This design was run with modified .lib files in place of the original ASAP7 PDK's. Gate delays, capacitances and power were changed (see the excerpt below), so these are not the results of the original ASAP7. The PDK's .lef, .gds and wire RC files are unchanged.

**src/rtl/cpu_run_ctrl.sv**
```systemverilog
// Run/halt/single-step sequencer gating PC, register-file and data-memory commits.
// Optional watchdog trip into a sticky TRIP state when CPU_WATCHDOG_EN is defined.
module cpu_run_ctrl #(
    parameter int PC_W       = 16,
    parameter int CNT_W      = 32,
    parameter int WDOG_LIMIT = 1000
) (
    input  logic             clk,
    input  logic             reset,
    input  logic             start,
    input  logic             stop,
    input  logic             step,
    input  logic             bp_en,
    input  logic [PC_W-1:0]  bp_addr,
    input  logic [PC_W-1:0]  pc,
    input  logic             cu_reg_write,
    input  logic             cu_mem_write,
    output logic             pc_en,
    output logic             reg_write,
    output logic             mem_write,
    output logic [2:0]       state,
    output logic             halted,
    output logic [CNT_W-1:0] instr_count
);

`ifdef CPU_WATCHDOG_EN
    localparam bit WDOG_ON = 1'b1;
`else
    localparam bit WDOG_ON = 1'b0;
`endif

    typedef enum logic [2:0] {
        S_IDLE  = 3'd0,
        S_RUN   = 3'd1,
        S_HALT  = 3'd2,
        S_BREAK = 3'd3,
        S_STEP  = 3'd4,
        S_TRIP  = 3'd5
    } state_t;

    state_t           r_state;
    logic             r_halted;
    logic             r_resume_skip;
    logic [CNT_W-1:0] r_count;

    logic             w_bp_hit;
    logic             w_exec;
    logic             w_wdog_trip;
    logic [CNT_W-1:0] w_cnt_next;

    // Commit decision is combinational so the current instruction can be blocked in its own cycle.
    always_comb begin
        w_bp_hit    = bp_en && (pc == bp_addr) && !r_resume_skip;
        w_exec      = !reset && (((r_state == S_RUN) && !stop && !w_bp_hit) || (r_state == S_STEP));
        w_cnt_next  = (&r_count) ? r_count : r_count + 1'b1;
        w_wdog_trip = WDOG_ON && (r_state == S_RUN) && w_exec && (w_cnt_next == CNT_W'(WDOG_LIMIT));
    end

    always_ff @(posedge clk) begin
        if (reset) begin
            r_state       <= S_IDLE;
            r_halted      <= 1'b0;
            r_resume_skip <= 1'b0;
            r_count       <= '0;
        end else begin
            if (w_exec) r_count <= w_cnt_next;
            case (r_state)
                S_IDLE: begin
                    if (start) r_state <= S_RUN;
                end
                S_RUN: begin
                    r_resume_skip <= 1'b0;
                    if (stop) begin
                        r_state  <= S_HALT;
                        r_halted <= 1'b1;
                    end else if (w_bp_hit) begin
                        r_state  <= S_BREAK;
                        r_halted <= 1'b1;
                    end else if (w_wdog_trip) begin
                        r_state  <= S_TRIP;
                        r_halted <= 1'b1;
                    end
                end
                S_HALT, S_BREAK: begin
                    // Skip flag lets the breakpoint instruction execute once on resume.
                    if (start) begin
                        r_state       <= S_RUN;
                        r_halted      <= 1'b0;
                        r_resume_skip <= 1'b1;
                    end else if (step) begin
                        r_state       <= S_STEP;
                        r_halted      <= 1'b0;
                        r_resume_skip <= 1'b1;
                    end
                end
                S_STEP: begin
                    r_resume_skip <= 1'b0;
                    r_state       <= S_HALT;
                    r_halted      <= 1'b1;
                end
                S_TRIP: begin
                    r_halted <= 1'b1;
                end
                default: begin
                    r_state  <= S_IDLE;
                    r_halted <= 1'b0;
                end
            endcase
        end
    end

    assign pc_en       = w_exec;
    assign reg_write   = cu_reg_write & w_exec;
    assign mem_write   = cu_mem_write & w_exec;
    assign state       = r_state;
    assign halted      = r_halted;
    assign instr_count = r_count;

endmodule
```
**config.mk**
```make
export PLATFORM = asap7
export DESIGN_NAME = cpu_run_ctrl
export DESIGN_NICKNAME = d
export VERILOG_FILES = /design/src/rtl/cpu_run_ctrl.sv
export SDC_FILE = /design/constraint.sdc
export NUM_CORES = 1
export LEC_CHECK = 0
export BC_NLDM_LIB_FILES = /design/modified/asap7sc7p5t_AO_RVT_FF_nldm_211120.lib /design/modified/asap7sc7p5t_INVBUF_RVT_FF_nldm_220122.lib /design/modified/asap7sc7p5t_OA_RVT_FF_nldm_211120.lib /design/modified/asap7sc7p5t_SIMPLE_RVT_FF_nldm_211120.lib /design/modified/asap7sc7p5t_SEQ_RVT_FF_nldm_220123.lib
export BUFFER_PORTS_ARGS = -buffer_cell BUFx4_ASAP7_75t_R
export CORE_MARGIN = 2
export CORE_UTILIZATION = 48
export CORNER = BC
export DETAILED_ROUTE_END_ITERATION = 8
export PLACE_DENSITY = 0.81
export SETUP_SLACK_MARGIN = 30.0
export SYNTH_ARGS = -nofsm -noshare
export SYNTH_HDL_FRONTEND = slang
export SYNTH_SLANG_ARGS = --single-unit
```
**constraint.sdc**
```tcl
# times in ps, capacitances in fF
create_clock -name clk -period 440 [get_ports clk]
set_input_delay 110 -clock clk [delete_from_list [all_inputs] [get_ports clk]]
set_output_delay 110 -clock clk [all_outputs]
set_load 2 [all_outputs]
```
**asap7_excerpts/config.mk**
```make
# From asap7/config.mk (excerpt)
# The design's config.mk overrides what is set with ?=.
export DONT_USE_CELLS          = *x1p*_ASAP7* *xp*_ASAP7*
export DONT_USE_CELLS          += SDF* ICG*
export IO_PLACER_H             ?= M4
export IO_PLACER_V             ?= M5
export PLACE_DENSITY ?= 0.60
export MIN_ROUTING_LAYER       ?= M2
export MIN_CLK_ROUTING_LAYER   ?= M4
export MAX_ROUTING_LAYER       ?= M7
```
**asap7_excerpts/tech.lef**
```lef
# From asap7/lef/asap7_tech_1x_201209.lef (excerpt)
LAYER M2
  TYPE ROUTING ;
  DIRECTION HORIZONTAL ;
  WIDTH 0.018 ;
  PITCH 0.045 0.036 ;
END M2
LAYER M3
  TYPE ROUTING ;
  DIRECTION VERTICAL ;
  PITCH 0.036 ;
  WIDTH 0.018 ;
END M3
LAYER M4
  TYPE ROUTING ;
  DIRECTION HORIZONTAL ;
  PITCH 0.048 ;
  WIDTH 0.024 ;
END M4
LAYER M5
  TYPE ROUTING ;
  DIRECTION VERTICAL ;
  PITCH 0.048 ;
  WIDTH 0.024 ;
END M5
LAYER M6
  TYPE ROUTING ;
  DIRECTION HORIZONTAL ;
  PITCH 0.064 ;
  WIDTH 0.032 ;
END M6
LAYER M7
  TYPE ROUTING ;
  DIRECTION VERTICAL ;
  PITCH 0.064 ;
  WIDTH 0.032 ;
  TYPE ROUTING ;
  DIRECTION VERTICAL ;
END M7
# From asap7/lef/asap7sc7p5t_28_R_1x_220121a.lef (excerpt)
SITE asap7sc7p5t
  CLASS CORE ;
  SIZE 0.054 BY 0.270 ;
END asap7sc7p5t
```
**asap7_excerpts/setRC.tcl**
```tcl
# From asap7/setRC.tcl (excerpt)
# kohm/um and fF/um, for estimates until the routed wires are extracted.
set_layer_rc -layer M2 -resistance 4.62311E-02 -capacitance 1.84542E-01
set_layer_rc -layer M3 -resistance 3.63251E-02 -capacitance 1.53955E-01
set_layer_rc -layer M4 -resistance 2.03083E-02 -capacitance 1.89434E-01
set_layer_rc -layer M5 -resistance 1.93005E-02 -capacitance 1.71593E-01
set_layer_rc -layer M6 -resistance 1.18619E-02 -capacitance 1.76146E-01
set_layer_rc -layer M7 -resistance 1.25311E-02 -capacitance 1.47030E-01
set_wire_rc -signal -resistance 3.23151E-02 -capacitance 1.73323E-01
set_wire_rc -clock -resistance 5.13971E-02 -capacitance 1.44549E-01
```
**asap7_excerpts/modified/cells.lib**
```liberty
/* modified .lib (not the original values) */
/* An excerpt, not the whole library; the values are the modified ones that the flow read. It holds,
   for a selection of cell families, the type with the most total area after synthesis (run 1). Some
   cells of the worst setup path after synthesis (run 1) are included. Delay tables are given for
   some arcs of that path, cut to the rows and columns near its slews and loads. Where several
   tables fit an arc's edges, the slowest sets its delay; tables that set no delay on this path are
   left out. Further tables are examples, with their first few index points only. Units and nominal
   conditions, the same in each file, are given once. Everything else is left out. */
/* /design/modified/asap7sc7p5t_AO_RVT_FF_nldm_211120.lib (modified) */
library (asap7sc7p5t_AO_RVT_FF_nldm_211120) {
  delay_model : table_lookup;
  capacitive_load_unit (1,ff);
  leakage_power_unit : "1pW";
  time_unit : "1ps";
  voltage_unit : "1V";
  input_threshold_pct_fall : 50;
  input_threshold_pct_rise : 50;
  nom_voltage : 0.77;
  output_threshold_pct_fall : 50;
  output_threshold_pct_rise : 50;
  slew_lower_threshold_pct_fall : 10;
  slew_lower_threshold_pct_rise : 10;
  slew_upper_threshold_pct_fall : 90;
  slew_upper_threshold_pct_rise : 90;
  lu_table_template (delay_template_7x7_x1) {
    variable_1 : input_net_transition;
    variable_2 : total_output_net_capacitance;
  }
  power_lut_template (power_template_7x7_x1) {
    variable_1 : input_transition_time;
    variable_2 : total_output_net_capacitance;
  }
  cell (AO21x1_ASAP7_75t_R) {
    area : 0.08748;
    leakage_power () {
      value : 77.9143;
    }
    pin (Y) {
      direction : output;
      function : "(A1 * A2) + (B)";
      max_capacitance : 46.08;
      timing () {
        related_pin : "A1";
        timing_sense : positive_unate;
        timing_type : combinational;
        cell_rise (delay_template_7x7_x1) {
          index_1 ("5, 10");
          index_2 ("0.72, 1.44");
          values ( \
            "11.5672, 13.7011", \
            "12.3908, 14.5282" \
          );
        }
      }
      internal_power () {
        related_pin : "B";
        when : "(!A1 * !A2)";
        rise_power (power_template_7x7_x1) {
          index_1 ("5, 10");
          index_2 ("0.72, 1.44, 2.88");
          values ( \
            "0.118335, 0.123902, 0.12873", \
            "0.112653, 0.117234, 0.122231" \
          );
        }
      }
    }
    pin (A1) {
      direction : input;
      capacitance : 0.663409;
      rise_capacitance : 0.663409;
      fall_capacitance : 0.654409;
    }
    pin (A2) {
      direction : input;
      capacitance : 0.678565;
      rise_capacitance : 0.678565;
      fall_capacitance : 0.678381;
    }
    pin (B) {
      direction : input;
      capacitance : 0.678875;
      rise_capacitance : 0.670695;
      fall_capacitance : 0.678875;
    }
  }
}
/* /design/modified/asap7sc7p5t_INVBUF_RVT_FF_nldm_220122.lib (modified) */
library (asap7sc7p5t_INVBUF_RVT_FF_nldm_211120) {
  lu_table_template (delay_template_7x7_x1) {
    variable_1 : input_net_transition;
    variable_2 : total_output_net_capacitance;
  }
  power_lut_template (power_template_7x7_x1) {
    variable_1 : input_transition_time;
    variable_2 : total_output_net_capacitance;
  }
  cell (BUFx2_ASAP7_75t_R) {
    area : 0.0729;
    leakage_power () {
      value : 96.5462;
    }
    pin (Y) {
      direction : output;
      function : "A";
      max_capacitance : 92.16;
      timing () {
        related_pin : "A";
        timing_sense : positive_unate;
        timing_type : combinational;
        cell_rise (delay_template_7x7_x1) {
          index_1 ("5, 10");
          index_2 ("1.44, 2.88");
          values ( \
            "18.6078, 21.9614", \
            "20.8438, 24.1888" \
          );
        }
      }
    }
    pin (A) {
      direction : input;
      capacitance : 0.54819;
      rise_capacitance : 0.54819;
      fall_capacitance : 0.547871;
    }
  }
  cell (INVx1_ASAP7_75t_R) {
    area : 0.04374;
    leakage_power () {
      value : 38.8133;
    }
    pin (Y) {
      direction : output;
      function : "!A";
      max_capacitance : 46.08;
      timing () {
        related_pin : "A";
        timing_sense : negative_unate;
        timing_type : combinational;
        cell_fall (delay_template_7x7_x1) {
          index_1 ("10, 20, 40, 80");
          index_2 ("1.44, 2.88, 5.76");
          values ( \
            "7.14304, 10.2327, 16.1771", \
            "9.14418, 12.923, 19.1243", \
            "11.715, 16.8249, 24.5249", \
            "14.8725, 21.6189, 32.0642" \
          );
        }
      }
      internal_power () {
        related_pin : "A";
        rise_power (power_template_7x7_x1) {
          index_1 ("5, 10, 20");
          index_2 ("0.72, 1.44");
          values ( \
            "0.199826, 0.205802", \
            "0.192398, 0.195995", \
            "0.194993, 0.196398" \
          );
        }
      }
    }
    pin (A) {
      direction : input;
      capacitance : 0.724739;
      rise_capacitance : 0.724699;
      fall_capacitance : 0.724739;
    }
  }
}
/* /design/modified/asap7sc7p5t_OA_RVT_FF_nldm_211120.lib (modified) */
library (asap7sc7p5t_OA_RVT_FF_nldm_211120) {
  lu_table_template (delay_template_7x7_x1) {
    variable_1 : input_net_transition;
    variable_2 : total_output_net_capacitance;
  }
  cell (OA211x2_ASAP7_75t_R) {
    area : 0.11664;
    leakage_power () {
      value : 141.732;
    }
    pin (Y) {
      direction : output;
      function : "(A1 * B * C) + (A2 * B * C)";
      max_capacitance : 92.16;
    }
    pin (A1) {
      direction : input;
      capacitance : 0.481638;
      rise_capacitance : 0.477609;
      fall_capacitance : 0.481638;
    }
    pin (A2) {
      direction : input;
      capacitance : 0.507673;
      rise_capacitance : 0.50736;
      fall_capacitance : 0.507673;
    }
    pin (B) {
      direction : input;
      capacitance : 0.388945;
      rise_capacitance : 0.388945;
      fall_capacitance : 0.382959;
    }
    pin (C) {
      direction : input;
      capacitance : 0.398062;
      rise_capacitance : 0.398062;
      fall_capacitance : 0.390836;
    }
  }
  cell (OAI21x1_ASAP7_75t_R) {
    area : 0.11664;
    pin (Y) {
      direction : output;
      function : "(!A1 * !A2) + (!B)";
      max_capacitance : 46.08;
      timing () {
        related_pin : "A2";
        timing_sense : negative_unate;
        timing_type : combinational;
        cell_rise (delay_template_7x7_x1) {
          index_1 ("20, 40");
          index_2 ("1.44, 2.88, 5.76");
          values ( \
            "14.3335, 18.8259, 27.0898", \
            "17.8373, 23.0423, 32.2493" \
          );
        }
      }
    }
    pin (A1) {
      direction : input;
      capacitance : 1.1029;
      rise_capacitance : 1.1029;
      fall_capacitance : 1.09018;
    }
    pin (A2) {
      direction : input;
      capacitance : 0.960239;
      rise_capacitance : 0.959073;
      fall_capacitance : 0.960239;
    }
    pin (B) {
      direction : input;
      capacitance : 1.22721;
      rise_capacitance : 1.22666;
      fall_capacitance : 1.22721;
    }
  }
}
/* /design/modified/asap7sc7p5t_SIMPLE_RVT_FF_nldm_211120.lib (modified) */
library (asap7sc7p5t_SIMPLE_RVT_FF_nldm_250407) {
  lu_table_template (delay_template_7x7) {
    variable_1 : input_net_transition;
    variable_2 : total_output_net_capacitance;
  }
  cell (AND2x2_ASAP7_75t_R) {
    area : 0.08748;
    pin (Y) {
      direction : output;
      function : "(A * B)";
      max_capacitance : 92.16;
      timing () {
        related_pin : "B";
        timing_sense : positive_unate;
        timing_type : combinational;
        cell_fall (delay_template_7x7) {
          index_1 ("20, 40, 80");
          index_2 ("1.44, 2.88, 5.76");
          values ( \
            "27.5913, 30.8666, 36.5124", \
            "34.662, 38.1444, 43.9329", \
            "44.6586, 48.4114, 54.5013" \
          );
        }
      }
    }
    pin (A) {
      direction : input;
      capacitance : 0.469387;
      rise_capacitance : 0.469387;
      fall_capacitance : 0.460016;
    }
    pin (B) {
      direction : input;
      capacitance : 0.478919;
      rise_capacitance : 0.478195;
      fall_capacitance : 0.478919;
    }
  }
  cell (AND3x1_ASAP7_75t_R) {
    area : 0.08748;
    cell_leakage_power : 97.3683;
    leakage_power () {
      value : 97.3683;
    }
    pin (Y) {
      direction : output;
      function : "(A * B * C)";
      max_capacitance : 46.08;
    }
    pin (A) {
      direction : input;
      capacitance : 0.542257;
      rise_capacitance : 0.54151;
      fall_capacitance : 0.542257;
    }
    pin (B) {
      direction : input;
      capacitance : 0.508331;
      rise_capacitance : 0.508331;
      fall_capacitance : 0.499059;
    }
    pin (C) {
      direction : input;
      capacitance : 0.535696;
      rise_capacitance : 0.535696;
      fall_capacitance : 0.525787;
    }
  }
  cell (NAND2x1_ASAP7_75t_R) {
    area : 0.08748;
    cell_leakage_power : 65.7205;
    leakage_power () {
      value : 65.7205;
    }
    pin (Y) {
      direction : output;
      function : "(!A) + (!B)";
      max_capacitance : 46.08;
      timing () {
        related_pin : "A";
        timing_sense : negative_unate;
        timing_type : combinational;
        cell_rise (delay_template_7x7) {
          index_1 ("5, 10, 20");
          index_2 ("0.72, 1.44");
          values ( \
            "7.67739, 9.65963", \
            "9.30004, 11.2941", \
            "12.1714, 14.544" \
          );
        }
      }
    }
    pin (A) {
      direction : input;
      capacitance : 0.981872;
      rise_capacitance : 0.981872;
      fall_capacitance : 0.951232;
    }
    pin (B) {
      direction : input;
      capacitance : 0.9833;
      rise_capacitance : 0.981835;
      fall_capacitance : 0.9833;
    }
  }
  cell (NOR2x1_ASAP7_75t_R) {
    area : 0.08748;
    cell_leakage_power : 52.7538;
    leakage_power () {
      value : 52.7538;
    }
    pin (Y) {
      direction : output;
      function : "(!A * !B)";
      max_capacitance : 46.08;
      timing () {
        related_pin : "A";
        timing_sense : negative_unate;
        timing_type : combinational;
        cell_rise (delay_template_7x7) {
          index_1 ("5, 10");
          index_2 ("0.72, 1.44");
          values ( \
            "7.48223, 9.5654", \
            "8.8262, 10.9759" \
          );
        }
      }
    }
    pin (A) {
      direction : input;
      capacitance : 0.926024;
      rise_capacitance : 0.894838;
      fall_capacitance : 0.926024;
    }
    pin (B) {
      direction : input;
      capacitance : 0.938561;
      rise_capacitance : 0.938561;
      fall_capacitance : 0.936895;
    }
  }
  cell (OR4x1_ASAP7_75t_R) {
    area : 0.10206;
    cell_leakage_power : 62.8269;
    leakage_power () {
      value : 62.8269;
    }
    pin (Y) {
      direction : output;
      function : "(A) + (B) + (C) + (D)";
      max_capacitance : 46.08;
      timing () {
        related_pin : "D";
        timing_sense : positive_unate;
        timing_type : combinational;
        cell_fall (delay_template_7x7) {
          index_1 ("5, 10, 20");
          index_2 ("0.72, 1.44, 2.88");
          values ( \
            "38.4709, 42.8162, 49.9238", \
            "39.6713, 44.0135, 51.1135", \
            "41.9457, 46.2998, 53.3995" \
          );
        }
      }
    }
    pin (A) {
      direction : input;
      capacitance : 0.637222;
      rise_capacitance : 0.637222;
      fall_capacitance : 0.635719;
    }
    pin (B) {
      direction : input;
      capacitance : 0.595236;
      rise_capacitance : 0.58408;
      fall_capacitance : 0.595236;
    }
    pin (C) {
      direction : input;
      capacitance : 0.593964;
      rise_capacitance : 0.581676;
      fall_capacitance : 0.593964;
    }
    pin (D) {
      direction : input;
      capacitance : 0.61153;
      rise_capacitance : 0.59817;
      fall_capacitance : 0.61153;
    }
  }
  cell (XOR2x2_ASAP7_75t_R) {
    area : 0.16038;
    cell_leakage_power : 291.782;
    leakage_power () {
      value : 291.782;
    }
    pin (Y) {
      direction : output;
      function : "(A * !B) + (!A * B)";
      max_capacitance : 92.16;
      timing () {
        related_pin : "B";
        timing_sense : negative_unate;
        timing_type : combinational;
        when : "A";
        cell_fall (delay_template_7x7) {
          index_1 ("5, 10");
          index_2 ("1.44, 2.88, 5.76");
          values ( \
            "21.8215, 24.256, 28.4696", \
            "22.8663, 25.3024, 29.5156" \
          );
        }
      }
    }
    pin (A) {
      direction : input;
      capacitance : 0.826536;
      rise_capacitance : 0.762537;
      fall_capacitance : 0.826536;
    }
    pin (B) {
      direction : input;
      capacitance : 0.897844;
      rise_capacitance : 0.897844;
      fall_capacitance : 0.892416;
    }
  }
}
/* /design/modified/asap7sc7p5t_SEQ_RVT_FF_nldm_220123.lib (modified) */
library (asap7sc7p5t_SEQ_RVT_FF_nldm_220123) {
  lu_table_template (delay_template_7x7) {
    variable_1 : input_net_transition;
    variable_2 : total_output_net_capacitance;
  }
  power_lut_template (passive_power_template_7x1) {
    variable_1 : input_transition_time;
  }
  cell (DFFHQNx1_ASAP7_75t_R) {
    area : 0.2916;
    leakage_power () {
      value : 132.614;
    }
    pin (QN) {
      direction : output;
      function : "IQN";
      max_capacitance : 46.08;
      timing () {
        related_pin : "CLK";
        timing_sense : non_unate;
        timing_type : rising_edge;
        cell_rise (delay_template_7x7) {
          index_1 ("5, 10");
          index_2 ("0.72, 1.44, 2.88");
          values ( \
            "52.6576, 57.8545, 66.3513", \
            "55.1114, 60.2461, 68.7526" \
          );
        }
      }
    }
    pin (CLK) {
      direction : input;
      capacitance : 0.558551;
      rise_capacitance : 0.55367;
      fall_capacitance : 0.558551;
      internal_power () {
        when : "(!D * !QN)";
        fall_power (passive_power_template_7x1) {
          index_1 ("5, 10, 20");
          values ( \
            "0.70804, 0.702325, 0.697238" \
          );
        }
      }
    }
    pin (D) {
      direction : input;
      capacitance : 0.664844;
      rise_capacitance : 0.664844;
      fall_capacitance : 0.662604;
    }
    ff (IQN,IQNN) {
      clocked_on : "CLK";
      next_state : "!D";
    }
  }
}
```
(results with the modified .lib)
* Word-level counts from Yosys, hierarchy flattened
Cells that the tools add are included.
** Operators by class
- Add/sub/neg operators :: 1
- Multipliers :: 0
- Divide/modulo/power cells :: 0
- Magnitude comparators :: 0
- Equality and inequality tests :: 9
- Shift-type cells :: 0
- Mux-type cells :: 14
- Bitwise gates (word level) :: 5
- Reduce and logical (&&, ||, !) cells :: 20
** Operators with widths (number)
- $add A32 B1 Y32 const B :: 1
- $reduce_and A32 Y1 :: 1
- $eq A16 B16 Y1 :: 1
- $mux W3 :: 5
- $pmux W3 S5 :: 1
- $eq A3 B2 Y1 const B :: 2
- $eq A3 B3 Y1 const B :: 2
- $mux W1 :: 6
- $ne A3 B3 Y1 const B :: 2
- $reduce_or A2 Y1 :: 3
- $logic_and A1 B1 Y1 :: 5
- $logic_not A1 Y1 :: 4
- $pmux W1 S4 :: 1
- $reduce_and A2 Y1 :: 2
- $reduce_and A4 Y1 :: 1
- $eq A3 B1 Y1 const B :: 1
- $logic_not A3 Y1 :: 1
- $not A1 Y1 :: 3
- $reduce_and A3 Y1 :: 1
- $and A1 B1 Y1 :: 2
- $ne A2 B2 Y1 const B :: 1
- $pmux W1 S2 :: 1
- $reduce_bool A2 Y1 :: 1
- $logic_or A1 B1 Y1 :: 1
** Storage, ports and cells
- Register bits after elaboration :: 37
- Bits in latches :: 0
- RAM bits :: 0
- Memory bits (read-only) :: 0
- Input bits :: 40
- Word-level logic and storage cells :: 53
- Memories kept :: 0

* Depth between registers and ports, before layout
Gate-level depths: netlist (run 1).
- Depth after elaboration :: 8
- Mapped depth :: 10

* Worst setup path after synthesis (run 1)
No wires, ideal clock.
- Path type :: input port to output port
- Start point :: input bp_addr[9]
- End point :: output mem_write
- Arrival time :: 337.5 ps
- Data required time :: 330.0 ps
- Setup slack :: -7.5 ps
- Stages :: 7
- Path buffers :: 0
- Cells stage by stage :: XOR2x2 OR4x1 OR4x1 OR4x1 OAI21x1 INVx1 AND2x2
** Between the ends
- Longest elaborated chain between the ends :: 8
** Ends and longest elaborated chain
- start: declaration :: line 14 : input logic [PC_W-1:0] bp_addr,
- $eq A16 B16 Y1 :: line 53 : w_bp_hit = bp_en && (pc == bp_addr) && !r_resume_skip;
- $logic_and A1 B1 Y1 (2 in series) :: line 53
- $logic_not A1 Y1 :: line 54 : w_exec = !reset && (((r_state == S_RUN) && !stop && !w_bp_hit) || (r_state == S_STEP));
- $logic_and A1 B1 Y1 :: line 54
- $logic_or A1 B1 Y1 :: line 54
- $logic_and A1 B1 Y1 :: line 54
- net pc_en :: line 18 : output logic pc_en,
- $and A1 B1 Y1 :: line 114 : assign mem_write = cu_mem_write & w_exec;
- end: declaration :: line 20 : output logic mem_write,
The timed path passes the listed nets, and every way through them passes these cells.

* Final worst setup path (run 1)
- Start point :: input bp_addr[9]
- End point :: output reg_write
** Between the ends
- Longest elaborated chain between the ends :: 8
** Ends and longest elaborated chain
- $eq A16 B16 Y1 :: line 53
- $logic_and A1 B1 Y1 (2 in series) :: line 53
- $logic_not A1 Y1 :: line 54
- $logic_and A1 B1 Y1 :: line 54
- $logic_or A1 B1 Y1 :: line 54
- $logic_and A1 B1 Y1 :: line 54
- $and A1 B1 Y1 :: line 113 : assign reg_write = cu_reg_write & w_exec;
- end: declaration :: line 19 : output logic reg_write,
No other way between the ends.

* Use of the excerpt's cells after synthesis (run 1)
** Cells by type
- DFFHQNx1 :: number 37, area of all instances 10.789 µm²
- INVx1 :: number 54, area of all instances 2.362 µm²
- AO21x1 :: number 23, area of all instances 2.012 µm²
- OA211x2 :: number 17, area of all instances 1.983 µm²
- OR4x1 :: number 17, area of all instances 1.735 µm²
- XOR2x2 :: number 9, area of all instances 1.443 µm²
- AND3x1 :: number 12, area of all instances 1.050 µm²
- NOR2x1 :: number 12, area of all instances 1.050 µm²
- NAND2x1 :: number 11, area of all instances 0.962 µm²
- OAI21x1 :: number 8, area of all instances 0.933 µm²
- BUFx2 :: number 10, area of all instances 0.729 µm²
- AND2x2 :: number 6, area of all instances 0.525 µm²
- other types (18) :: number 63, area of all instances 7.450 µm²
- total :: number 279, area of all instances 33.024 µm²

* Worst setup path after synthesis (run 1), arc by arc
No wires, ideal clock.
** Start of the path
- Path type :: input port to output port
- Arrival at the input port :: 110.0 ps
** Arc by arc
- XOR2x2 :: timing arc B to Y, transitions rise to fall, input transition 0.0 ps, output load 0.61 fF, cell delay 19.4 ps, arrival at the output 129.4 ps
- OR4x1 :: timing arc D to Y, transitions fall to fall, input transition 7.4 ps, output load 0.61 fF, cell delay 38.4 ps, arrival at the output 167.8 ps
- OR4x1 :: timing arc D to Y, transitions fall to fall, input transition 14.1 ps, output load 0.61 fF, cell delay 40.0 ps, arrival at the output 207.7 ps
- OR4x1 :: timing arc D to Y, transitions fall to fall, input transition 14.1 ps, output load 1.99 fF, cell delay 47.7 ps, arrival at the output 255.4 ps
- OAI21x1 :: timing arc A2 to Y, transitions fall to rise, input transition 24.7 ps, output load 4.79 fF, cell delay 25.4 ps, arrival at the output 280.8 ps
- INVx1 :: timing arc A to Y, transitions rise to fall, input transition 39.0 ps, output load 5.61 fF, cell delay 23.8 ps, arrival at the output 304.6 ps
- AND2x2 :: timing arc B to Y, transitions fall to fall, input transition 31.0 ps, output load 2.00 fF, cell delay 32.8 ps, arrival at the output 337.5 ps
** At the end point
- Arrival time :: 337.5 ps
- Data required time :: 330.0 ps
- Setup slack :: -7.5 ps

(results with the modified .lib)
==> results of run 1 <==
cells in the final DEF, fill, tap and decap left out, drive strengths merged, types with 3 or more instances in the layout:
cell,synthesis,layout
AND2,6,6
AND3,12,12
AO21,23,23
AOI21,5,5
AOI221,3,3
BUF,15,94
DFFHQN,37,37
INV,54,57
NAND2,11,11
NOR2,12,12
OA21,5,5
OA211,17,17
OAI21,8,8
OR2,4,4
OR3,18,18
OR4,17,17
OR5,6,6
XNOR2,3,3
XOR2,9,9
worst max path at each step:
stage | start | to | slack (ps) | depth (start not counted)
5_1_grt | bp_addr[9] | reg_write | -19 | 9
3_3_place_gp | pc[9] | mem_write | -32 | 9
4_1_cts | pc[2] | reg_write | -13 | 9
6_report | bp_addr[9] | reg_write | -12 | 9
3_5_place_dp | pc[9] | mem_write | -32 | 9
2_1_floorplan | bp_addr[9] | mem_write | 7 | 7
per-layer routing:
metal | track usage | vias up | part of all wire
M6 | 0 | 0 | 0
M3 | 0.124 | 185 | 0.47
M1 | - | 1125 | -
M2 | 0.120 | 1402 | 0.32
M7 | 0 | - | 0
M4 | 0.0256 | 62 | 0.11
M5 | 0.0366 | 0 | 0.10
flip-flops by register name, indices dropped and copies added (netlist names):
signal	cells
halted	1
instr_count	32
r_resume_skip	1
state	3
power by group:
part	internal [uW]	switching, uW
clock network	27.2	49.0
logic	83.6	54.2
registers	136	11.2
layout make-up:
class,instances,area share
clock inverters,3,0.00469
inverters,54,0.0546
well taps,60,0.0402
flip-flops and latches,37,0.248
clock buffers,5,0.00838
multi-input cells,173,0.430
repair buffers,89,0.214
kinds of logic after synthesis:
| kind of cell | Yosys count | synth area share |
|---|---|---|
| XOR/XNOR | 12 | 0.0583 |
| AO/OA/AOI/OAI | 71 | 0.244 |
| AND/OR/NAND/NOR | 90 | 0.257 |
| flip-flops | 37 | 0.327 |
| buffers and inverters | 69 | 0.114 |
worst max-delay path, cell delays in order:
cell	delay [ps]
BUFx6f_ASAP7_75t_R	13
XOR2x2_ASAP7_75t_R	21
OR4x1_ASAP7_75t_R	40
OR4x1_ASAP7_75t_R	38
OR4x1_ASAP7_75t_R	48
OAI21x1_ASAP7_75t_R	21
INVx2_ASAP7_75t_R	10
AND2x4_ASAP7_75t_R	22
BUFx6f_ASAP7_75t_R	18
repair_timing:
action,CTS,global route
endpoints found under the setup margin,6,21
gates resized for setup,16,3
setup buffers,1,1
pin swaps,17,29
stage by stage:
| step | util | std cells | TNS (ps) | worst slack [ps] | hold slack [ps] |
|---|---|---|---|---|---|
| finish | 0.654 | 421 | -24.7 | -11.9 | 58.7 |
| global route | 0.654 | 421 | -47.0 | -19.0 | 61.9 |
| CTS | 0.652 | 420 | -27.9 | -13.4 | 58.8 |
| detailed placement | 0.637 | 411 | -75.5 | -32.0 | 55.3 |
| global placement | 0.637 | 411 | -76.1 | -32.3 | 55.3 |
| floorplan | - | 279 | 0 | 6.85 | 53.3 |
==> impl_summary.md, run 1 <==
Outcome
The flow ran to the end, but the final reports show violations. The checks that failed: setup timing.

Floorplanning
79 I/O pins were placed. The total die area is 151 um^2. The floorplan die height is 12.3 um. The effective utilization at floorplan is 0.497. Measured along the x axis, the die boundary spans 12.3 um. Row generation in the floorplan step produced 30 rows. The core region is 66.5 um^2.

Placed design
The congestion estimate from routability-driven global placement came to 0.541. Detailed placement ended at an HPWL of 620 um. During placement, the flow inserted port buffers numbering 78. In this run the cell area measured after placement is 42.4 um^2.

Setup path
The worst setup path is launched from an input port. The critical register-to-register path endpoint is instr_count[19]$_SDFFE_PP0P_. The worst register-to-register path begins at instr_count[12]$_SDFFE_PP0P_. The worst setup path is captured at a primary output.

The maximum fanout along the worst path is 4. The required time at the worst-slack endpoint is 330 ps. The worst reg-to-reg setup slack is 26 ps. The data arrival time at the worst-slack endpoint is 342 ps. The number of cell instances on the worst register-to-register path is 7. The critical path start-end classification is in -> out.

Drt
The violation count after the first detailed-routing iteration is 37. The number of search-and-repair iterations in the first detailed-routing pass is 2. After detailed routing, the number of vias per cell comes to 6.59. The total number of vias is 2774.

The M3 wirelength from detailed routing is 370 um. The routed length on M2 is 246 um. Wire segments on M4 add up to 84 um in the final route. The detail route stage leaves a number of antenna-violating nets equal to 0. After detailed routing, the number of remaining DRC violations is 0. The average routed wire per standard cell is 1.85 um. After detailed routing, the total wire length is 780 um.

Clocking
The H-tree was split into 2 levels. The longest clock path from root to sink contains 2 buffers. After clock tree synthesis, the clock-pin slew on the worst setup and hold paths is 40 ps. The root buffer cell is BUFx2_ASAP7_75t_R. The later pin in the worst-skew pair is clocked with a latency of 60 ps. The clock tree from TritonCTS is built. The total number of clock tree sinks is 37.

For this design, the CTS-stage hold fixing added 0 buffers. The CTS buffer count is 5.

Hold path
The worst hold path terminates at instr_count[31]$_SDFFE_PP0P_. The hold path startpoint is instr_count[31]$_SDFFE_PP0P_. The class of the worst hold path is reg -> reg. Along the worst hold path, the cell count comes to 1.

Cells and area
The count of antenna diodes in the layout is 0. From synthesis to final layout, the design area changed by 31.7%. In the final layout, the share of cells above drive strength 1 is 0.404. In the final design database the tool counted 400 nets. After routing the design area is 43.5 um^2. The total area of sequential cells is 10.8 um^2. The total area of multi-input combinational cells is 18.7 um^2.

Counting the fill cells in the layout gives 382.

Timing
Measured against its own limit, the worst slew margin works out to 0.647. Clock skew on the completed layout was measured at 6.24 ps. Setup violations remaining at the end of the flow were counted as 3. For the pin with the worst max-slew slack, the measured transition is 113 ps. The post-route fraction of the period consumed by the critical path is 1.03.

Setup repair after global routing could not meet its margin everywhere. The worst setup margin is -11.9 ps. Timing would allow up to 2210 MHz.

The number of max-slew violations in the final report is 0. Subtracting the final worst setup slack from the clock period gives 452 ps. The final hold violation count is 0.

Pwr
For this design the ratio of total power to cell area is 8290 nW/um^2. Summed over all cells, the static leakage comes to 0.0325 uW. The total power draw is 361 uW. The largest voltage drop on the vdd net is 2.41 mV.

Logic synthesis
The share of synthesized flip-flops with an asynchronous set or reset is 0. After synthesis, the netlist uses 30 different library cells. The number of synthesis warnings is 1. After synthesis, the cell types taking the most area are DFFHQNx1_ASAP7_75t_R, INVx1_ASAP7_75t_R, AO21x1_ASAP7_75t_R. In this run the mean area of a mapped cell was 0.118 um^2. The post-synthesis instance total is 279. Ranked by instance count, the synthesized netlist is headed by INVx1_ASAP7_75t_R, DFFHQNx1_ASAP7_75t_R, AO21x1_ASAP7_75t_R. The net count after synthesis is 319. Summing every instance area after synthesis gives 33.0 um^2. Of all cell types, the one taking the most synthesized area is DFFHQNx1_ASAP7_75t_R. The top-area cell type share of the netlist area is 0.327.

Among all flip-flop cells after synthesis, the most frequent one is DFFHQNx1_ASAP7_75t_R. Among all cell types in the netlist, the one instantiated most often is INVx1_ASAP7_75t_R. The share of the yosys chip area belonging to registers is 0.327.

The flip-flop and latch count after synthesis is 37.

GRT
The global-route wire length before repair is 1.25 mm. The total overflow left after global routing is 0. The largest net degree at the start of global routing is 33.

The via count of the first global-routing pass is 2723. The global-route usage over all layers is 0.0625.

Run
Across the run, the number of max-cap violations was 0.
(Power assumes the default switching activity.)
==> run 2: changes to the inputs <==
--- a/config.mk
+++ b/config.mk
@@ -5,13 +5,14 @@
 export SDC_FILE = /design/constraint.sdc
 export NUM_CORES = 1
 export LEC_CHECK = 0
+export ABC_AREA = 1
 export BC_NLDM_LIB_FILES = /design/modified/asap7sc7p5t_AO_RVT_FF_nldm_211120.lib /design/modified/asap7sc7p5t_INVBUF_RVT_FF_nldm_220122.lib /design/modified/asap7sc7p5t_OA_RVT_FF_nldm_211120.lib /design/modified/asap7sc7p5t_SIMPLE_RVT_FF_nldm_211120.lib /design/modified/asap7sc7p5t_SEQ_RVT_FF_nldm_220123.lib
 export BUFFER_PORTS_ARGS = -buffer_cell BUFx4_ASAP7_75t_R
 export CORE_MARGIN = 2
-export CORE_UTILIZATION = 48
+export CORE_UTILIZATION = 50
 export CORNER = BC
 export DETAILED_ROUTE_END_ITERATION = 8
-export PLACE_DENSITY = 0.81
+export PLACE_DENSITY = 0.8
 export SETUP_SLACK_MARGIN = 30.0
 export SYNTH_ARGS = -nofsm -noshare
 export SYNTH_HDL_FRONTEND = slang
(results with the modified .lib)
==> run 2 against run 1 <==
The run now ends clean. Power grew 0.23%. Die area is 29% higher. Clock-buffer cell count is 2 higher. Sequential share of layout area shrank 6.5 points. Global-route usage down 0.12 points. Combinational power rose by 4%. Non-clock buffer count shrank 2. Hold slack improved by 2.4 ps. Cell count grew 28%. Critical path depth decreased by 2.
==> impl_summary.md, run 2 <==
Outcome
The run finished with clean final reports.

Floorplanning
The effective utilization at floorplan is 0.516 (+0.0194). The die width is 14.0 um (+14%). The row count was 36 (+20%).

The total die area is 195 um^2 (+29%). The core area came to 96.1 um^2 (+44%). The number of top-level pins is 79 (unchanged). The floorplan die height came to 14.0 um (+14%).

Pwr
The internal portion of total power is 246 uW (about the same). The leakage power is 0.0450 uW (+38%). The power density relative to cell area is 6130 nW/um^2 (-26%).

The logic gate share of total power came to 0.396 (+0.014). The net load switching power is 115 uW (+0.87%). The switching power as a share of total power came to 0.319 (+0.00203). The power share of the clock group is 0.228 (+0.017). The total power draw was 362 uW (+0.23%).

The power share of the sequential group is 0.376 (-0.031). The largest voltage drop on the vdd net is 1.91 mV (-21%).

Timing
The total setup violations reported at the end of the flow is 0 (-3). The highest clock rate is 2510 MHz (+13%). The accumulated negative setup slack is 0 ps (+24.7 ps). The final critical delay including setup and external delays is 399 ps (-53.3 ps). The final setup skew came to 4.89 ps (-1.35 ps). The slew at the pin with the worst max-slew slack came to 172 ps (+59.4 ps).

The final hold violation count is 0 (unchanged). The post-route fraction of the period consumed by the critical path came to 0.906 (-0.121). Setup repair after global routing left no endpoint under its margin. The number of max-slew violations in the final report is 0 (unchanged). The relative max-transition margin is 0.461 (-0.186).

GRT
The final global-route overflow total is 0 (unchanged). The largest net degree at the start of global routing was 35 (+6.1%). The M2 usage in global routing is 0.114 (-0.00552). The via count of the first global-routing pass is 3263 (+20%). The M4 demand-to-capacity share in global routing is 0.0461 (+0.0204). The M3 track demand over resource is 0.122 (-0.00153).

The global-route wire length before repair came to 1.57 mm (+25%). The layer flagged by global routing as most heavily used is M3. The global-route usage over all layers was 0.0613 (-0.00122).

Clocking
The root buffer cell chosen for the clock tree is BUFx2_ASAP7_75t_R. The clock tree buffer depth is 2 (unchanged). The register clock-pin slew on the reported worst setup and hold paths is 38 ps (-2 ps). The worst-skew pair later-pin latency was 59 ps (-2 ps).

The clock tree from TritonCTS is built. The CTS buffer count was 5 (unchanged). The cts-stage hold buffer count is 0 (unchanged). The number of H-tree levels is 2 (unchanged). The total number of clock tree sinks came to 37 (unchanged).

Drt
The detail-routed via count per cell is 6.25 (-5.1%). The average routed wire per standard cell was 1.82 um (-1.7%). The remaining number of nets flagged by the antenna check after routing is 0 (unchanged). The total number of vias was 3376 (+22%). The violation count after the first detailed-routing iteration is 36 (-2.7%).

The final wirelength was 983 um (+26%). The number of search-and-repair iterations in the first detailed-routing pass was 4 (+2). The DRC violation count after routing is 0 (unchanged).

Cells and area
The final design area excluding fillers is 58.9 um^2 (+35%). The number of flip-flops under the largest register name is 32 (unchanged). The final core area utilization is 0.614 (-0.0407). The count of antenna diodes in the layout was 0 (unchanged). The most common library cell in the layout ignoring fill and taps is BUFx4_ASAP7_75t_R. The filler cell count in the final layout is 531 (+39%). The non-filler instance count after layout was 540 (+28%). The share of post-route cells with drive strength above 1 was 0.370 (-0.0348). The top cell types in the final layout, fill and taps aside, are BUFx4_ASAP7_75t_R, INVx1_ASAP7_75t_R, NAND2x1_ASAP7_75t_R, NOR2x1_ASAP7_75t_R. The growth of design area from synthesis to finish is 18.9%. The post-layout net count is 508 (+27%).

Logic synthesis
The distinct cell type count of the synthesized netlist is 31 (+3.3%). The flip-flop and latch count after synthesis is 37 (unchanged). The fraction of the mapped netlist area in adder cells is 0 (unchanged). Sorting the synthesized cells by how often they occur yields INVx1_ASAP7_75t_R, NAND2x1_ASAP7_75t_R, NOR2x1_ASAP7_75t_R, DFFHQNx1_ASAP7_75t_R, NAND3x1_ASAP7_75t_R. The compound-gate portion of the synthesized area is 0.198 (-0.0465). By area, the combinational part of the netlist is dominated by simple AND/OR/NAND/NOR gates. Summed over all instances, the cell type with the most area after synthesis is DFFHQNx1_ASAP7_75t_R. The net count after synthesis is 429 (+34%). The share of the synthesized netlist area taken by xor and xnor gates is 0.136 (+0.0776). The average cell area after synthesis was 0.127 um^2 (+7.7%).

The share of synthesized flip-flops with an asynchronous set or reset is 0 (unchanged). The number of synthesis warnings is 1 (unchanged). The post-synthesis share of cell area spent on and, or, nand and nor gates is 0.352 (+0.0948). The share of the yosys chip area belonging to registers was 0.218 (-0.109). The most instantiated flip-flop cell in the synthesis netlist is DFFHQNx1_ASAP7_75t_R.

By instance count, the leading cell after synthesis is INVx1_ASAP7_75t_R. Yosys attributes the largest share of cell area to DFFHQNx1_ASAP7_75t_R, NAND3x1_ASAP7_75t_R, XOR2x2_ASAP7_75t_R. The post-synthesis instance total is 389 (+39%).

The top-area cell type share of the netlist area is 0.218 (-0.109). The synthesized area was 49.6 um^2 (+50%).

Setup path
The worst reg-to-reg setup slack was 86 ps (+60 ps). The signal on the critical path passes through BUFx3 > NAND2x1 > NOR2x1 > INVx1 > AOI21x1 > AND2x2 > BUFx4. The stage delay of the slowest cell on the critical path is 82 ps (+34 ps). The slowest cell on the critical path is DFFHQNx1_ASAP7_75t_R. The critical path startpoint is state[1]$_SDFFE_PP0P_. The data arrival time at the worst-slack endpoint is 289 ps (-53 ps). The worst setup path is captured at a primary output. In this run the critical register-to-register path is launched from instr_count[14]$_SDFFE_PP0P_. The required time at the worst-slack endpoint is 330 ps (about the same).

The maximum fanout along the worst path came to 4 (unchanged). The critical path start-end classification is reg -> out. The endpoint identified for the worst register-to-register timing path is instr_count[9]$_SDFFE_PP0P_. The number of cell instances on the worst register-to-register path was 10 (+3).

The kind of launch point of the worst setup path is a flop. The critical path ends at mem_write.

Placed design
The number of cells in the design after placement came to 527 (+28%). The number of buffers inserted by port buffering is 78 (unchanged). The cell area after placement is 57.8 um^2 (+36%). The detailed placer's ending HPWL is 776 um (+25%). The final weighted congestion in routability-driven placement is 0.556 (+2.9%).

Run
The reported max-cap violation count is 0 (unchanged).

Hold path
The hold path startpoint is halted$_SDFFE_PP0P_. The cell depth of the worst hold path came to 3 (+2). The path class of the tightest hold or removal check is reg -> reg.
[run 2: cell count changes after synthesis, sizes merged, moves of 6 or more]
| cell | change |
|---|---|
| NAND2 | +36 |
| OR3 | -18 |
| OAI21 | +23 |
| OR4 | -16 |
| NOR2 | +36 |
| OA211 | -17 |
| OR5 | -6 |
| AOI21 | +31 |
| XOR2 | +19 |
| NAND3 | +36 |
| AND3 | -6 |
| AO21 | -14 |
| XNOR2 | +11 |
[run 2: how the worst min path moves through the flow]
stage,endpoint,slack (ps)
after floorplan,instr_count[31]$_SDFFE_PP0P_,61
after global routing,halted$_SDFFE_PP0P_,63
after CTS,halted$_SDFFE_PP0P_,61
after global placement,halted$_SDFFE_PP0P_,58
final,halted$_SDFFE_PP0P_,61
after detailed placement,halted$_SDFFE_PP0P_,58
[run 2: worst max-delay path, delay by kind of cell, from the launching register on]
kind	cells	cell delay [ps]
and+or+nand+nor	3	60
buffers and inverters	3	74
AOI/OAI and AO/OA	1	13
DFF	1	82
[run 2: metrics by stage]
step	hold slack (ps)	setup WS (ps)
detailed placement	58.0	52.9
global placement	57.6	56.2
finish	61.1	41.4
CTS	61.4	32.3
floorplan	61.0	87.4
global route	63.3	29.6
[run 2: area by class of cell]
| class | count | area, um^2 | share of cell area |
|---|---|---|---|
| Inverter | 58 | 2.74 | 0.0465 |
| Timing Repair Buffer | 87 | 8.76 | 0.149 |
| Clock buffer | 7 | 0.583 | 0.00989 |
| Sequential cell | 37 | 10.8 | 0.183 |
| Tap cell | 72 | 2.10 | 0.0356 |
| Multi-Input combinational cell | 279 | 34.0 | 0.576 |
[run 2: routing by layer]
metal,vias up,share of wire,wire length (um)
M7,-,0,0
M6,0,0,0
M5,0,0.030,29
M4,40,0.14,140
M3,151,0.47,459
M2,1797,0.36,353
M1,1388,-,-
[run 2: power groups by stage]
stage	Clock, uW	Combinational [uW]	Sequential, uW
3_3_place_gp	0	135	141
2_1_floorplan	0	102	140
6_report	82.3	143	136
4_1_cts	82.9	136	136
5_1_grt	86.3	149	136
3_5_place_dp	0	136	141
[run 2: logic make-up after synthesis]
kind of cell,count (synthesis)
buf+inv,73
xor+xnor,42
simple gates,154
compound gates,83
flops,37
[run 2: timing repair]
| item | 4_1_cts | 5_1_grt |
|---|---|---|
| setup endpoints to repair | 0 | 2 |
| setup buffers | 0 | 6 |
| resized for setup | 0 | 1 |
==> run 3: changes to the inputs <==
--- a/config.mk
+++ b/config.mk
@@ -9,10 +9,10 @@
 export BC_NLDM_LIB_FILES = /design/modified/asap7sc7p5t_AO_RVT_FF_nldm_211120.lib /design/modified/asap7sc7p5t_INVBUF_RVT_FF_nldm_220122.lib /design/modified/asap7sc7p5t_OA_RVT_FF_nldm_211120.lib /design/modified/asap7sc7p5t_SIMPLE_RVT_FF_nldm_211120.lib /design/modified/asap7sc7p5t_SEQ_RVT_FF_nldm_220123.lib
 export BUFFER_PORTS_ARGS = -buffer_cell BUFx4_ASAP7_75t_R
 export CORE_MARGIN = 2
-export CORE_UTILIZATION = 50
+export CORE_UTILIZATION = 51
 export CORNER = BC
 export DETAILED_ROUTE_END_ITERATION = 8
-export PLACE_DENSITY = 0.8
+export PLACE_DENSITY = 0.81
 export SETUP_SLACK_MARGIN = 30.0
 export SYNTH_ARGS = -nofsm -noshare
 export SYNTH_HDL_FRONTEND = slang
(results with the modified .lib)
==> run 3 against run 2 <==
Clock power fell by 5.5%. Sequential power barely moved. Power shrank 0.79%. Via count up 0.50%. Non-clock buffer count unchanged. Clock-buffer cell count down 2. Sequential share of layout area unchanged. Hold slack gained 0.77 ps. Maximum frequency hardly changed. Cell area is the same. Die area down 1.4%. Worst setup slack better by 0.21 ps. Largest power group unchanged.
==> impl_summary.md, run 3 (synthesis results as in run 2) <==
Drt
The violation count after the first detailed-routing iteration came to 34 (-5.6%). The final wirelength was 981 um (-0.20%). The DRC violation count after routing came to 0 (unchanged). The average routed wire per standard cell is 1.82 um (about the same). The total number of vias is 3393 (+0.50%). The number of search-and-repair iterations in the first detailed-routing pass came to 3 (-1). The remaining number of nets flagged by the antenna check after routing is 0 (unchanged).

The detail-routed via count per cell is 6.29 (+0.69%).

Cells and area
The non-filler instance count after layout was 539 (-0.19%). The share of post-route cells with drive strength above 1 is 0.371 (+0.00134). The number of flip-flops under the largest register name is 32 (unchanged).

The post-layout net count is 508 (unchanged). The final core area utilization is 0.638 (+0.0245). In the layout the commonest cells are BUFx4_ASAP7_75t_R, INVx1_ASAP7_75t_R, NAND2x1_ASAP7_75t_R, NOR2x1_ASAP7_75t_R. The growth of design area from synthesis to finish is 18.9% (unchanged). The count of antenna diodes in the layout is 0 (unchanged). The library cell used most frequently in the layout, excluding fill and tap cells, is BUFx4_ASAP7_75t_R.

Placed design
The number of cells in the design after placement came to 526 (-0.19%). The final weighted congestion in routability-driven placement is 0.554 (-0.41%). The post-placement worst setup slack came to 47.9 ps (-5.09 ps).

The detailed placer's ending HPWL is 786 um (+1.3%). The number of buffers inserted by port buffering is 78 (unchanged).

Timing
The final critical delay including setup and external delays is 398 ps (-0.209 ps). The final setup skew was 6.41 ps (+1.52 ps). The slew at the pin with the worst max-slew slack came to 143 ps (-29.7 ps).

The post-route fraction of the period consumed by the critical path is 0.905 (about the same). The final hold violation count is 0 (unchanged). Setup repair after global routing could not meet its margin everywhere. The number of max-slew violations in the final report is 0 (unchanged). The accumulated negative setup slack is 0 ps (unchanged). The worst setup margin came to 41.6 ps (+0.209 ps).

The highest clock rate is 2510 MHz (about the same). The total setup violations reported at the end of the flow is 0 (unchanged). The relative max-transition margin came to 0.554 (+0.0928).

Hold path
The worst-case hold path end point is halted$_SDFFE_PP0P_. In this run the worst hold path is classified as reg -> reg. The cell depth of the worst hold path came to 3 (unchanged). The hold path startpoint is halted$_SDFFE_PP0P_.

Setup path
The number of cell instances on the worst register-to-register path came to 10 (unchanged). The startpoint of the lowest-slack register-to-register path is instr_count[14]$_SDFFE_PP0P_. The maximum fanout along the worst path is 5 (+1). The kind of launch point of the worst setup path is a flop. The required time at the worst-slack endpoint came to 330 ps (about the same).

The critical path start-end classification is reg -> out. The data arrival time at the worst-slack endpoint is 288 ps (about the same). The worst register-to-register path ends at instr_count[1]$_SDFFE_PP0P_. The kind of end point of the critical path is a primary output.

The worst reg-to-reg setup slack was 90 ps (+4 ps).

GRT
The global-route wire length before repair was 1.59 mm (+1.5%). The largest net degree at the start of global routing is 35 (unchanged). The global-route usage over all layers was 0.0621 (+0.000778). The final global-route overflow total is 0 (unchanged).

The via count of the first global-routing pass is 3243 (-0.61%).

Pwr
The power density relative to cell area was 6080 nW/um^2 (-0.79%). The largest voltage drop on the vdd net was 2.84 mV (+48%). The leakage power is 0.0451 uW (+0.28%).

Clocking
The tree is rooted in a BUFx2_ASAP7_75t_R. The number of H-tree levels is 2 (unchanged). The CTS buffer count came to 5 (unchanged).

TritonCTS built the clock tree. The total number of clock tree sinks is 37 (unchanged). The worst-skew pair later-pin latency is 62 ps (+3 ps).

The clock tree buffer depth is 2 (unchanged). The register clock-pin slew on the reported worst setup and hold paths was 41 ps (+2 ps).

Floorplanning
The total die area came to 192 um^2 (-1.4%). The core area was 92.4 um^2 (-3.8%). The effective utilization at floorplan is 0.537 (+0.0206). The die width was 13.9 um (-0.70%).

The number of top-level pins is 79 (unchanged). The row count is 35 (-2.8%). The floorplan die height was 13.9 um (-0.70%).

Run
The reported max-cap violation count is 0 (unchanged).

Outcome
The run finished with clean final reports.
## run 3: layout make-up
cell class | instances | area, um^2
clock inverters | 3 | 0.204
inverters | 58 | 2.74
repair buffers | 87 | 8.84
clock buffers | 5 | 0.365
multi-input cells | 279 | 34.0
fillers | 520 | 33.4
flip-flops and latches | 37 | 10.8
well taps | 70 | 2.04
## run 3: through the flow
step	area, um^2	hold slack, ps	total power, uW
finish	58.9	61.9	359
global route	58.9	61.2	369
CTS	58.7	62.1	354
detailed placement	57.9	58.4	278
global placement	57.9	58.0	277
floorplan	49.6	61.0	242
## run 3: worst max path at each step
stage | from | slack [ps] | end | cells after the start
floorplan | bp_addr[3] | 87 | pc_en | 6
global placement | bp_addr[11] | 51 | mem_write | 9
detailed placement | bp_addr[11] | 48 | reg_write | 9
CTS | state[0]$_SDFFE_PP0P_ | 34 | reg_write | 7
global route | state[0]$_SDFFE_PP0P_ | 28 | reg_write | 7
finish | state[0]$_SDFFE_PP0P_ | 42 | reg_write | 7
## run 3: metal layers
metal	global-route usage	up-vias	wire length, um
M7	0	-	0
M6	0	0	0
M5	0.0158	0	23
M4	0.0457	33	145
M3	0.124	169	466
M2	0.119	1802	346
M1	-	1389	-
## run 3: report_power, final
| group | switching, uW | internal (uW) |
|---|---|---|
| Sequential | 4.34 | 131 |
| Clock | 50.6 | 27.2 |
| Combinational | 66.9 | 78.5 |
## run 3: repair_timing
item / 4_1_cts / 5_1_grt
endpoints found under the setup margin: 2 / 2
pin swaps: 0 / 5
setup buffers: 2 / 3
hold endpoints to repair: 0 / 0
cloned: 0 / 0
resized for setup: 0 / 2
hold buffers: 0 / 0
## run 3: worst max-delay path, cell delays in order, from the launching register on
cell and delay (ps):
DFFHQNx1_ASAP7_75t_R 81, NOR2x2_ASAP7_75t_R 17, AND3x1_ASAP7_75t_R 33, INVx1_ASAP7_75t_R 12
AO31x2_ASAP7_75t_R 19, AOI21x1_ASAP7_75t_R 15, AND2x2_ASAP7_75t_R 30, BUFx4f_ASAP7_75t_R 20
